`config.mk`:
```
export PLATFORM = asap7
export DESIGN_NAME = pipeline_stall_ctrl
export DESIGN_NICKNAME = d
export VERILOG_FILES = /design/src/rtl/arm_pipe_pkg.sv /design/src/rtl/stall_watchdog.sv /design/src/rtl/pipeline_stall_ctrl.sv
export SDC_FILE = /design/constraint.sdc
export NUM_CORES = 1
export LEC_CHECK = 0
export BUFFER_PORTS_ARGS = -buffer_cell BUFx4_ASAP7_75t_R
export CORE_MARGIN = 2
export CORE_UTILIZATION = 45
export CORNER = TC
export DETAILED_ROUTE_END_ITERATION = 8
export PLACE_DENSITY = 0.68
export SKIP_CTS_REPAIR_TIMING = 1
export SYNTH_ARGS = -nofsm -noshare
export SYNTH_HDL_FRONTEND = slang
export SYNTH_SLANG_ARGS = --single-unit
```
`constraint.sdc`:
```
# times in ps, capacitances in fF
create_clock -name clk -period 360 [get_ports clk]
set_clock_uncertainty 20 [all_clocks]
set_input_delay 72 -clock clk [delete_from_list [all_inputs] [get_ports clk]]
set_output_delay 72 -clock clk [all_outputs]
set_load 2 [all_outputs]
```
`src/rtl/arm_pipe_pkg.sv`:
```
// Shared types for the ARM pipeline stall controller: FSM states, the
// freeze/flush control bundle and its decode helpers.
package arm_pipe_pkg;

  localparam int STAT_W_DEF = 16;

  typedef enum logic [1:0] {
    ST_RUN  = 2'd0,
    ST_WAIT = 2'd1,
    ST_HALT = 2'd2
  } state_e;

  typedef struct packed {
    logic pc_freeze;
    logic ifid_freeze;
    logic ifid_flush;
    logic idex_bubble;
    logic exmem_freeze;
    logic memwb_freeze;
  } ctrl_t;

  localparam ctrl_t CTRL_IDLE = ctrl_t'(6'b000000);

  function automatic ctrl_t freeze_all();
    ctrl_t c;
    c              = CTRL_IDLE;
    c.pc_freeze    = 1'b1;
    c.ifid_freeze  = 1'b1;
    c.exmem_freeze = 1'b1;
    c.memwb_freeze = 1'b1;
    return c;
  endfunction

  // A taken branch squashes the ID instruction, so its hazard is irrelevant.
  function automatic ctrl_t run_decode(input logic branch_taken, input logic hazard);
    ctrl_t c;
    c = CTRL_IDLE;
    if (branch_taken) begin
      c.ifid_flush  = 1'b1;
      c.idex_bubble = 1'b1;
    end else if (hazard) begin
      c.pc_freeze   = 1'b1;
      c.ifid_freeze = 1'b1;
      c.idex_bubble = 1'b1;
    end else begin
      c = CTRL_IDLE;
    end
    return c;
  endfunction

endpackage

```
`src/rtl/stall_watchdog.sv`:
```
// Memory-wait watchdog: counts consecutive wait cycles and raises a sticky
// timeout flag when a stall persists past WAIT_TIMEOUT.
module stall_watchdog
  import arm_pipe_pkg::*;
#(
  parameter int WAIT_W       = 8,
  parameter int WAIT_TIMEOUT = 255
) (
  input  logic clk,
  input  logic rst_n,
  input  logic count_en,
  input  logic clear,
  output logic at_limit,
  output logic mem_timeout
);

  localparam logic [WAIT_W-1:0] LIMIT = WAIT_W'(WAIT_TIMEOUT);

  logic [WAIT_W-1:0] wait_cnt_q, wait_cnt_d;
  logic              timeout_q, timeout_d;

  assign at_limit    = (wait_cnt_q == LIMIT);
  assign mem_timeout = timeout_q;

  // Counter holds at the limit so it can never wrap once HALT is entered.
  always_comb begin
    wait_cnt_d = wait_cnt_q;
    timeout_d  = timeout_q;
    if (clear) begin
      wait_cnt_d = {WAIT_W{1'b0}};
    end else if (count_en) begin
      if (at_limit) begin
        timeout_d = 1'b1;
      end else begin
        wait_cnt_d = wait_cnt_q + {{(WAIT_W-1){1'b0}}, 1'b1};
      end
    end else begin
      wait_cnt_d = wait_cnt_q;
    end
  end

  always_ff @(posedge clk or negedge rst_n) begin
    if (!rst_n) begin
      wait_cnt_q <= {WAIT_W{1'b0}};
      timeout_q  <= 1'b0;
    end else begin
      wait_cnt_q <= wait_cnt_d;
      timeout_q  <= timeout_d;
    end
  end

endmodule

```
`src/rtl/pipeline_stall_ctrl.sv`:
```
// Freeze/flush controller for the 5-stage pipeline with a memory-wait watchdog.
// Optional saturating stall statistics are enabled with STALL_STATS_EN.
module pipeline_stall_ctrl
  import arm_pipe_pkg::*;
#(
  parameter int WAIT_TIMEOUT = 255,
  parameter int WAIT_W       = 8,
  parameter int STAT_W       = STAT_W_DEF
) (
  input  logic clk,
  input  logic rst_n,
  input  logic hazard,
  input  logic branch_taken,
  input  logic mem_req,
  input  logic mem_ready,
  output logic pc_freeze,
  output logic ifid_freeze,
  output logic ifid_flush,
  output logic idex_bubble,
  output logic exmem_freeze,
  output logic memwb_freeze,
  output logic mem_timeout,
`ifdef STALL_STATS_EN
  output logic [STAT_W-1:0] hazard_stalls,
  output logic [STAT_W-1:0] mem_stalls,
  output logic [STAT_W-1:0] flushes,
`endif
  output logic busy
);

  state_e state_q, state_d;
  ctrl_t  ctrl_s;
  logic   busy_s;
  logic   mem_stall_s, at_limit_s, count_en_s, clear_s;

  assign mem_stall_s = mem_req & ~mem_ready;
  assign count_en_s  = mem_stall_s & (state_q != ST_HALT);
  assign clear_s     = (state_q == ST_WAIT) & ~mem_stall_s;

  stall_watchdog #(
    .WAIT_W      (WAIT_W),
    .WAIT_TIMEOUT(WAIT_TIMEOUT)
  ) u_watchdog (
    .clk        (clk),
    .rst_n      (rst_n),
    .count_en   (count_en_s),
    .clear      (clear_s),
    .at_limit   (at_limit_s),
    .mem_timeout(mem_timeout)
  );

  always_ff @(posedge clk or negedge rst_n) begin
    if (!rst_n) state_q <= ST_RUN;
    else        state_q <= state_d;
  end

  // A dropped mem_req in WAIT counts as a release, same as mem_ready.
  always_comb begin
    state_d = state_q;
    case (state_q)
      ST_RUN:  state_d = mem_stall_s ? ST_WAIT : ST_RUN;
      ST_WAIT: begin
        if (mem_stall_s) state_d = at_limit_s ? ST_HALT : ST_WAIT;
        else             state_d = ST_RUN;
      end
      ST_HALT: state_d = ST_HALT;
      default: state_d = ST_HALT;
    endcase
  end

  // The release cycle of WAIT reuses the RUN priority decode on the same edge.
  always_comb begin
    ctrl_s = CTRL_IDLE;
    busy_s = 1'b0;
    case (state_q)
      ST_RUN: begin
        ctrl_s = mem_stall_s ? freeze_all() : run_decode(branch_taken, hazard);
        busy_s = 1'b0;
      end
      ST_WAIT: begin
        ctrl_s = mem_stall_s ? freeze_all() : run_decode(branch_taken, hazard);
        busy_s = 1'b1;
      end
      ST_HALT: begin
        ctrl_s = freeze_all();
        busy_s = 1'b1;
      end
      default: begin
        ctrl_s = freeze_all();
        busy_s = 1'b1;
      end
    endcase
  end

  assign pc_freeze    = rst_n & ctrl_s.pc_freeze;
  assign ifid_freeze  = rst_n & ctrl_s.ifid_freeze;
  assign ifid_flush   = rst_n & ctrl_s.ifid_flush;
  assign idex_bubble  = rst_n & ctrl_s.idex_bubble;
  assign exmem_freeze = rst_n & ctrl_s.exmem_freeze;
  assign memwb_freeze = rst_n & ctrl_s.memwb_freeze;
  assign busy         = rst_n & busy_s;

`ifdef STALL_STATS_EN
  function automatic logic [STAT_W-1:0] sat_inc(input logic [STAT_W-1:0] v, input logic en);
    if (en && (v != {STAT_W{1'b1}})) return v + {{(STAT_W-1){1'b0}}, 1'b1};
    else                             return v;
  endfunction

  logic hz_evt_s, mem_evt_s, fl_evt_s;
  logic [STAT_W-1:0] hazard_stalls_q, mem_stalls_q, flushes_q;

  assign hz_evt_s  = (state_q != ST_HALT) & ctrl_s.pc_freeze & ~ctrl_s.exmem_freeze;
  assign mem_evt_s = (state_q != ST_HALT) & ctrl_s.exmem_freeze;
  assign fl_evt_s  = ctrl_s.ifid_flush;

  always_ff @(posedge clk or negedge rst_n) begin
    if (!rst_n) begin
      hazard_stalls_q <= {STAT_W{1'b0}};
      mem_stalls_q    <= {STAT_W{1'b0}};
      flushes_q       <= {STAT_W{1'b0}};
    end else begin
      hazard_stalls_q <= sat_inc(hazard_stalls_q, hz_evt_s);
      mem_stalls_q    <= sat_inc(mem_stalls_q, mem_evt_s);
      flushes_q       <= sat_inc(flushes_q, fl_evt_s);
    end
  end

  assign hazard_stalls = hazard_stalls_q;
  assign mem_stalls    = mem_stalls_q;
  assign flushes       = flushes_q;
`else
  logic [STAT_W-1:0] unused_stat_s;
  assign unused_stat_s = {STAT_W{1'b0}};
`endif

endmodule
```
==> results of run 1 <==
==> sequential cells by signal, indices dropped and copies added, names as in the netlist <==
register,cells
u_watchdog.wait_cnt_q,8
state_q,2
u_watchdog.mem_timeout,1
==> through the flow <==
| step | hold slack (ps) | instances |
|---|---|---|
| after floorplan | 30.84 | 74 |
| after global placement | 37.04 | 117 |
| after detailed placement | 38.63 | 117 |
| after CTS | 9.724 | 121 |
| after global routing | 7.761 | 121 |
| final | 9.390 | 121 |
==> power groups by stage <==
stage,combinational [mW],clock (mW),sequential [mW]
global placement,0.00901,0,0.0265
floorplan,0.00497,0,0.0264
CTS,0.00910,0.0238,0.0259
finish,0.00899,0.0234,0.0259
global route,0.00952,0.0254,0.0260
detailed placement,0.00908,0,0.0266
==> worst reg2reg max path, stage by stage, from the launching register on <==
cell	delay [ps]
DFFASRHQNx1	69
OR3x2	34
NOR3x2	28
OR4x2	54
XOR2x2	36
AND2x2	19
==> cells in the final DEF (no fill, tap or decap) <==
master and n:
OR4x2 1, OA21x2 2, INVx1 8, TIEHIx1 11, OR2x2 2, OR3x1 3, AO211x2 1, OA211x2 2
NOR2x1 3, AOI211x1 1, OR3x2 2, DFFASRHQNx1 11, AND3x1 5, OAI21x1 3, BUFx4 13, AO21x1 4
XOR2x2 2, NOR3x2 1, NAND2x1 3, AND4x1 1, BUFx2 4, AOI21x1 2, AND2x2 4
==> cell families (layout without fill, tap and decap cells) <==
family,after synthesis,in the layout
compound gates,15,15
simple gates,25,25
xor+xnor,2,2
flops,11,11
other cells,1,11
buf+inv,10,25
==> layout make-up <==
| type | count | area (µm²) |
|---|---|---|
| well taps | 32 | 0.9331 |
| fillers | 118 | 7.246 |
| clock buffers | 4 | 0.2916 |
| tie cells | 11 | 0.4811 |
| repair buffers | 13 | 1.327 |
| flip-flops and latches | 11 | 4.170 |
| multi-input cells | 42 | 4.564 |
| inverters | 8 | 0.3499 |
==> how the worst max path moves through the flow <==
stage,from,endpoint,slack [ps],depth (start not counted)
6_report,state_q[1],idex_bubble,13,5
3_3_place_gp,mem_ready,idex_bubble,44,6
5_1_grt,state_q[1],idex_bubble,2,5
2_1_floorplan,state_q[1],pc_freeze,79,5
4_1_cts,state_q[1],idex_bubble,13,5
3_5_place_dp,mem_ready,idex_bubble,40,6
==> routing by layer <==
metal | track usage (%) | vias up
M7 | 0 | -
M6 | 0 | 0
M5 | 2.006 | 0
M4 | 1.513 | 16
M3 | 6.082 | 26
M2 | 6.182 | 332
M1 | - | 252
==> cells in the mapped netlist <==
library cell   n
OR3x2          2
AND2x2         4
INVx1          8
NOR3x2         1
AO211x2        1
AND3x1         5
AOI211x1       1
OAI21x1        3
NAND2x1        3
NOR2x1         3
OR3x1          3
BUFx2          2
OR4x2          1
OR2x2          2
AO21x1         4
OA21x2         2
AOI21x1        2
OA211x2        2
AND4x1         1
DFFASRHQNx1   11
XOR2x2         2
TIEHIx1        1
==> reports/qor.yml, run 1 <==
sta:
  layout_setup_ws_ps: 13.08
  slew_headroom_pct: 86.53
  finalCriticalPeriod_ps: 346.9
  hold_viol_final: 0
  rsz0062_at_grt: "false"
  finalSetupViolCount: 0
  max_freq_mhz: 2883
  worst_slew_pin_slew_ps: 43.11
  slew_violations: 0
  layout_worst_path_cycle_share_pct: 96.37
  fin_tns_setup_ps: 0
pwr:
  p_comb_share_pct: 15.4
  ir_worst_vdd_v: 0.001329
  p_switching_mw: 0.01758
  sequentialPowerShare_pct: 44.4
  intPower_mw: 0.04071
  clkPwrFrac_pct: 40.2
  p_leak_nw: 8.408
  total_power_mw: 0.05830
  p_sw_share_pct: 30.15
  powerDensity_nw_per_um2: 4812
worst_setup_path:
  cp-end-kind: "output port"
  cp_common_cell: "INVx1"
  path_class: "flop to output port"
  start_kind: "flop"
  required_ps: 268
  cpPeakStageDelay_ps: 74
  worst-r2r-cell-count: 5
  r2r_end: "u_watchdog.wait_cnt_q[4]"
  arrival_ps: 255
  path_buf_inv: 3
  crit_path_cell_trace: "INVx1, AO21x1, INVx1, OA211x2, BUFx4"
  cp_slowest_cell: "DFFASRHQNx1"
  cp_max_fo: 5
  reg2reg_from: "u_watchdog.wait_cnt_q[0]"
  critPathTopFamily: "flip-flops"
  reg2reg_setup_slack_ps: 85
detailed_routing:
  first_pass_iters: 2
  wl_m3_um: 80
  wl_um: 160
  routed.top_layer: "M5"
  wl_m4_um: 11
  post_drt_via_cell_ratio: 5.174
  drc_errors: 0
  wl_per_cell_um: 1.322
  vias: 626
  drt-m2-wl_um: 57
  drt_iter0_drc: 43
  final_antenna_net_count: 0
synthesis:
  ys_seq_area_share_pct: 44.97
  syn_inst: 64
  synth_compound_area_share_pct: 19.18
  synthSimpleGateAreaFrac_pct: 26.57
  synth_top_area_share_pct: 44.97
  synth_seq_cells: 11
  synthDistinctLibCells: 22
  synth_comb_area_leader: "simple AND/OR/NAND/NOR gates"
  synth_xor_area_share_pct: 3.459
  syn_avg_cell_area_um2: 0.1449
  netlist_area_um2: 9.273
  synthTopCellsByArea: "DFFASRHQNx1, AND3x1, AND2x2"
  yosys.area.top_type: "DFFASRHQNx1"
  yosys_warnings: 1
  synthAdderAreaFrac_pct: 0
die:
  die_h_um: 8.539
  die_w_um: 8.539
  rows: 16
  core_area_um2: 19.36
  num_io_pins: 14
  initial_core_util_pct: 47.89
  die-area_um2: 72.91
cells_and_area:
  synthToLayoutAreaGrowth_pct: 30.66
  fin_area_um2: 12.12
  diodes: 0
  layout-drive-gt1-share_pct: 38.20
  finish.utilization_pct: 62.58
  nets: 96
global_route:
  grt-ovfl-total: 0
  grt_pass1_vias: 642
  track_usage_pct: 3.207
  grt_max_degree: 17
  grt_pass1_wl_um: 280
worst_hold_path:
  hp-class: "primary input to async pin"
clocking:
  cts_sinks: 11
  root_buffer: "BUFx2"
  htreeDepth: 1
  cts-buffers-inserted: 3
  clockBufferDepth: 2
  path_clk_slew_ps: 21
  cts_tree: "built"
  clk_latency_ps: 41
placement:
  globalplace.congestion: 0.5166
  io_buffers: 13
  dp_slack_ps: 40.48
  dpl_cell_area_um2: 11.82
  dpl.hpwl_um: 133
run:
  drv_cap: 0
status:
  status: "finished, final reports clean"
Power figures use the tool's default switching activity.
==> inputs of run 2 (changes only) <==
--- a/config.mk
+++ b/config.mk
@@ -6,9 +6,9 @@
 export NUM_CORES = 1
 export LEC_CHECK = 0
 export BUFFER_PORTS_ARGS = -buffer_cell BUFx4_ASAP7_75t_R
-export CORE_MARGIN = 2
 export CORE_UTILIZATION = 45
 export CORNER = TC
+export CTS_CLUSTER_DIAMETER = 8
 export DETAILED_ROUTE_END_ITERATION = 8
 export PLACE_DENSITY = 0.68
 export SKIP_CTS_REPAIR_TIMING = 1
==> run 2 against run 1 <==
  * Register-to-register slack about the same
  * Count of clock-buffer cells in the layout unchanged
  * Clock power decreased by 2%
  * Die area decreased by 41%
  * Critical path depth unchanged
  * Setup slack improved by 1.2 ps
  * Total power decreased by 1.0%
  * Design area unchanged
  * Via count increased by 2.6%
  * Sequential power about the same
  * Largest cell class unchanged
  * Highest routed layer unchanged
==> reports/qor.yml, run 2 (synthesis gave the netlist of run 1 again) <==
status:
  status: "finished, final reports clean"
detailed_routing:
  wl_um: 147  # -8.1%
  post_drt_via_cell_ratio: 5.306  # +2.6%
  vias: 642  # +2.6%
  drt_iter0_drc: 10  # -77%
  wl_per_cell_um: 1.215  # -8.1%
  final_antenna_net_count: 0  # unchanged
  drc_errors: 0  # unchanged
  first_pass_iters: 2  # unchanged
global_route:
  m4_usage_pct: 2.100  # +0.59 points
  grt-ovfl-total: 0  # unchanged
  grt_max_degree: 17  # unchanged
  grt_pass1_wl_um: 265  # -5.4%
  use_m3_pct: 8.296  # +2.2 points
  grt_pass1_vias: 582  # -9.3%
  globalRoutem2Util_pct: 11.53  # +5.4 points
  top_usage_layer: "M2"
  track_usage_pct: 5.022  # +1.8 points
pwr:
  ir_worst_vdd_v: 0.001348  # +1.5%
  powerDensity_nw_per_um2: 4764  # -1.0%
  p_leak_nw: 8.408  # unchanged
cells_and_area:
  nets: 96  # unchanged
  diodes: 0  # unchanged
  fillers: 114  # -3.4%
  synthToLayoutAreaGrowth_pct: 30.66  # unchanged
  largest_register: "u_watchdog.wait_cnt_q"
  layout_commonest_cell: "BUFx4"
  mostFrequentLayoutCells: "BUFx4, DFFASRHQNx1, TIEHIx1"
  instances_no_fill: 121  # unchanged
  finish.utilization_pct: 62.58  # unchanged
  layout-drive-gt1-share_pct: 38.20  # unchanged
  largest_register_ffs: 8  # unchanged
placement:
  globalplace.congestion: 0.4925  # -4.7%
  dp_slack_ps: 41.48  # +1.002 ps
  io_buffers: 13  # unchanged
  dp.cells: 117  # unchanged
  dpl.hpwl_um: 121.2  # -8.9%
die:
  die-area_um2: 42.76  # -41%
  num_io_pins: 14  # unchanged
  die_w_um: 6.539  # -23%
  core_area_um2: 19.36  # unchanged
  initial_core_util_pct: 47.89  # unchanged
  die_h_um: 6.539  # -23%
  rows: 16  # unchanged
clocking:
  root_buffer: "BUFx2"
  cts_sinks: 11  # unchanged
  clockBufferDepth: 2  # unchanged
  clk_latency_ps: 40  # about the same
  cts_tree: "built"
  htreeDepth: 1  # unchanged
  path_clk_slew_ps: 21  # about the same
  cts-buffers-inserted: 3  # unchanged
sta:
  fin_tns_setup_ps: 0  # unchanged
  layout_worst_path_cycle_share_pct: 96.04  # -0.33 points
  rsz0062_at_grt: "false"
  max_freq_mhz: 2892  # +0.34%
  worst_slew_pin_slew_ps: 45.94  # +2.830 ps
  layout_setup_ws_ps: 14.27  # +1.192 ps
  hold_viol_final: 0  # unchanged
  slew_violations: 0  # unchanged
  slew_headroom_pct: 85.64  # -0.88 points
  finalCriticalPeriod_ps: 345.7  # -1.192 ps
  finalSetupViolCount: 0  # unchanged
worst_setup_path:
  cp-end-kind: "output port"
  arrival_ps: 254  # about the same
  cp_max_fo: 5  # unchanged
  start_kind: "flop"
  required_ps: 268  # about the same
  path_class: "flop to output port"
worst_hold_path:
  hp-class: "primary input to async pin"
run:
  drv_cap: 0  # unchanged
run 2: cell counts in the layout (fill, tap and decap cells not counted):
No cell type changed its count.
run 2: area by class of cell:
| class | count | area [µm²] | share of cell area, % |
|---|---|---|---|
| clock buffers | 4 | 0.2916 | 2.407 |
| inverters | 8 | 0.3499 | 2.888 |
| multi-input cells | 42 | 4.564 | 37.67 |
| flip-flops and latches | 11 | 4.170 | 34.42 |
| well taps | 32 | 0.9331 | 7.702 |
| tie cells | 11 | 0.4811 | 3.971 |
| repair buffers | 13 | 1.327 | 10.95 |
run 2: power breakdown:
part / switching [mW] / total (mW) / internal, mW
clock: 0.0116 / 0.0229 / 0.0112
combinational: 0.00427 / 0.00894 / 0.00467
sequential: 0.00108 / 0.0259 / 0.0248
total: 0.0170 / 0.0577 / 0.0407
run 2: metal layers:
metal  routed length, µm  up-vias
M1                     -      252
M2                    57      333
M3                    66       39
M4                    13       18
M5                     9        0
M6                     0        0
M7                     0        -
run 2: path summary, 6_finish.rpt:
path	endpoint	cells past startpoint	slack, ps	startpoint
min in group clk	state_q[0]	2	37	mem_req
worst max-delay path	idex_bubble	5	14	state_q[1]
worst min register to register	u_watchdog.wait_cnt_q[7]	1	37	u_watchdog.wait_cnt_q[7]
worst max register to register	u_watchdog.wait_cnt_q[4]	5	84	u_watchdog.wait_cnt_q[1]
max in group asynchronous	u_watchdog.wait_cnt_q[7]	1	293	rst_n
worst min-delay path	state_q[1]	1	11	rst_n
run 2: metrics by stage:
| step | area, µm² | total power, mW | hold slack, ps |
|---|---|---|---|
| finish | 12.12 | 0.05772 | 10.98 |
| global route | 12.12 | 0.06056 | 9.691 |
| CTS | 12.12 | 0.05855 | 10.67 |
| detailed placement | 11.82 | 0.03553 | 37.96 |
| global placement | 11.82 | 0.03550 | 37.01 |
| floorplan | 9.710 | 0.03140 | 30.84 |
run 2: worst max-delay path, cell delays in order, from the launching register on:
cell         delay (ps)
DFFASRHQNx1          74
INVx1                26
AO21x1               33
INVx1                15
OA211x2              37
BUFx4                28
==> inputs of run 3 (changes only) <==
==> constraint.sdc (replaced) <==
# times in ps, capacitances in fF
create_clock -name clk -period 355 [get_ports clk]
set_clock_uncertainty 20 [all_clocks]
set_input_delay 71 -clock clk [delete_from_list [all_inputs] [get_ports clk]]
set_output_delay 71 -clock clk [all_outputs]
set_load 2 [all_outputs]
==> run 3 against run 2 <==
  * Combinational power grew 2%
  * Clock power grew 2%
  * Total power grew 1.8%
  * Register-to-register slack lost 5 ps
  * Design area grew 0.72%
  * Final cell count grew 0.83%
  * Utilization grew 0.45 points
  * Largest cell class unchanged
==> reports/qor.yml, run 3 (synthesis gave the netlist of run 1 again) <==
status:
  status: "finished, final reports clean"
detailed_routing:
  wl_um: 148  # +0.68%
  final_antenna_net_count: 0  # unchanged
  first_pass_iters: 2  # unchanged
  wl_per_cell_um: 1.213  # -0.14%
  vias: 653  # +1.7%
  post_drt_via_cell_ratio: 5.352  # +0.88%
  drt_iter0_drc: 9  # -1
  drc_errors: 0  # unchanged
pwr:
  p_sw_share_pct: 29.70  # +0.26 points
  p_comb_share_pct: 15.5  # about the same
  p_switching_mw: 0.01744  # +2.7%
  ir_worst_vdd_v: 0.001378  # +2.2%
  sequentialPowerShare_pct: 44.7  # -0.2 points
  p_leak_nw: 8.608  # +2.4%
  clkPwrFrac_pct: 39.9  # +0.3 points
  intPower_mw: 0.04129  # +1.4%
  powerDensity_nw_per_um2: 4813  # +1.0%
worst_setup_path:
  cp_common_cell: "INVx1"
  crit_path_cell_trace: "INVx1, AO21x1, INVx1, OA211x2, BUFx4"
  path_class: "flop to output port"
  reg2reg_setup_slack_ps: 80  # -5 ps
  critPathTopFamily: "compound AO/OA/AOI/OAI gates"
  cp_slowest_cell: "DFFASRHQNx1"
  reg2reg_from: "u_watchdog.wait_cnt_q[1]"
  required_ps: 264  # -4 ps
  cp-end-kind: "output port"
  start_kind: "flop"
  path_buf_inv: 3  # unchanged
  cp_max_fo: 5  # unchanged
  cpPeakStageDelay_ps: 68  # -6 ps
  arrival_ps: 244  # -9 ps
  worst-r2r-cell-count: 5  # unchanged
  r2r_end: "u_watchdog.wait_cnt_q[4]"
sta:
  hold_viol_final: 0  # unchanged
  worst_slew_pin_slew_ps: 45.98  # +0.04202 ps
  layout_setup_ws_ps: 19.76  # +5.487 ps
  finalCriticalPeriod_ps: 335.2
  slew_violations: 0  # unchanged
  max_freq_mhz: 2983
  rsz0062_at_grt: "false"
  slew_headroom_pct: 85.63  # about the same
  finalSetupViolCount: 0  # unchanged
  fin_tns_setup_ps: 0  # unchanged
  layout_worst_path_cycle_share_pct: 94.43
cells_and_area:
  nets: 97  # +1.0%
  multiInputGateArea_um2: 4.564  # unchanged
  largest_register_ffs: 8  # unchanged
  fillers: 113  # -0.88%
  layout_commonest_cell: "BUFx4"
  layout-drive-gt1-share_pct: 38.89  # +0.69 points
  mostFrequentLayoutCells: "BUFx4, DFFASRHQNx1, TIEHIx1"
  instances_no_fill: 122  # +0.83%
  largest_register: "u_watchdog.wait_cnt_q"
  synthToLayoutAreaGrowth_pct: 31.60
  seqCellArea_um2: 4.170  # unchanged
  diodes: 0  # unchanged
die:
  die-area_um2: 42.76  # unchanged
  rows: 16  # unchanged
  num_io_pins: 14  # unchanged
  initial_core_util_pct: 47.89  # unchanged
  die_w_um: 6.539  # unchanged
  core_area_um2: 19.36  # unchanged
  die_h_um: 6.539  # unchanged
clocking:
  cts-buffers-inserted: 3  # unchanged
  clk_latency_ps: 40  # about the same
  cts_sinks: 11  # unchanged
  clockBufferDepth: 2  # unchanged
  path_clk_slew_ps: 21  # about the same
  root_buffer: "BUFx2"
  htreeDepth: 1  # unchanged
  cts_tree: "built"
global_route:
  grt_max_degree: 17  # unchanged
  grt-ovfl-total: 0  # unchanged
  track_usage_pct: 5.022  # unchanged
  grt_pass1_vias: 582  # unchanged
  grt_pass1_wl_um: 265  # unchanged
placement:
  dp.cells: 117  # unchanged
  io_buffers: 13  # unchanged
  dp_slack_ps: 38.48  # -3.000 ps
  dpl.hpwl_um: 121.2  # unchanged
  globalplace.congestion: 0.4925  # unchanged
worst_hold_path:
  hp-class: "primary input to async pin"
run:
  drv_cap: 0  # unchanged
run 3: changes by cell type in the layout (fill, tap and decap cells not counted), sizes merged:
cell | previous run | this run
BUF | 17 | 18
run 3: metrics by stage:
step | hold WS (ps) | power [mW] | utilization, % | cell area [µm²]
4_1_cts | 9.671 | 0.05938 | 62.58 | 12.12
3_5_place_dp | 37.96 | 0.03603 | 61.07 | 11.82
3_3_place_gp | 37.01 | 0.03600 | 61.07 | 11.82
5_1_grt | 8.691 | 0.06141 | 63.03 | 12.20
2_1_floorplan | 29.84 | 0.03184 | - | 9.710
6_report | 10.22 | 0.05874 | 63.03 | 12.20
run 3: power by group through the flow:
| stage | clock (mW) | combinational (mW) | sequential, mW |
|---|---|---|---|
| 6_report | 0.0234 | 0.00908 | 0.0262 |
| 3_5_place_dp | 0 | 0.00908 | 0.0269 |
| 3_3_place_gp | 0 | 0.00910 | 0.0269 |
| 5_1_grt | 0.0255 | 0.00959 | 0.0263 |
| 2_1_floorplan | 0 | 0.00504 | 0.0268 |
| 4_1_cts | 0.0240 | 0.00911 | 0.0262 |
run 3: how the worst max path moves through the flow:
stage,startpoint,cells after the start,slack [ps],endpoint
finish,state_q[1],5,20,idex_bubble
global route,state_q[1],5,8,idex_bubble
detailed placement,mem_ready,6,38,idex_bubble
global placement,mem_ready,6,41,idex_bubble
floorplan,state_q[1],5,75,pc_freeze
CTS,state_q[1],5,10,idex_bubble
run 3: worst reg2reg max path, stage delays in order (launching register included):
cell and delay [ps]:
DFFASRHQNx1 71, OR3x2 33, NOR3x2 28, OR4x2 54
XOR2x2 36, AND2x2 19
run 3: layout make-up:
| cell class | count | share of cell area, % |
|---|---|---|
| well taps | 32 | 7.646 |
| flip-flops and latches | 11 | 34.17 |
| clock buffers | 4 | 2.389 |
| tie cells | 11 | 3.943 |
| inverters | 8 | 2.867 |
| multi-input cells | 42 | 37.40 |
| repair buffers | 14 | 11.59 |
run 3: metal layers:
layer | track usage [%] | vias to the layer above | wire length, µm
M5 | 3.074 | 0 | 9
M3 | 8.296 | 36 | 65
M4 | 2.100 | 16 | 14
M7 | 0 | - | 0
M6 | 0 | 0 | 0
M1 | - | 254 | -
M2 | 11.53 | 347 | 58
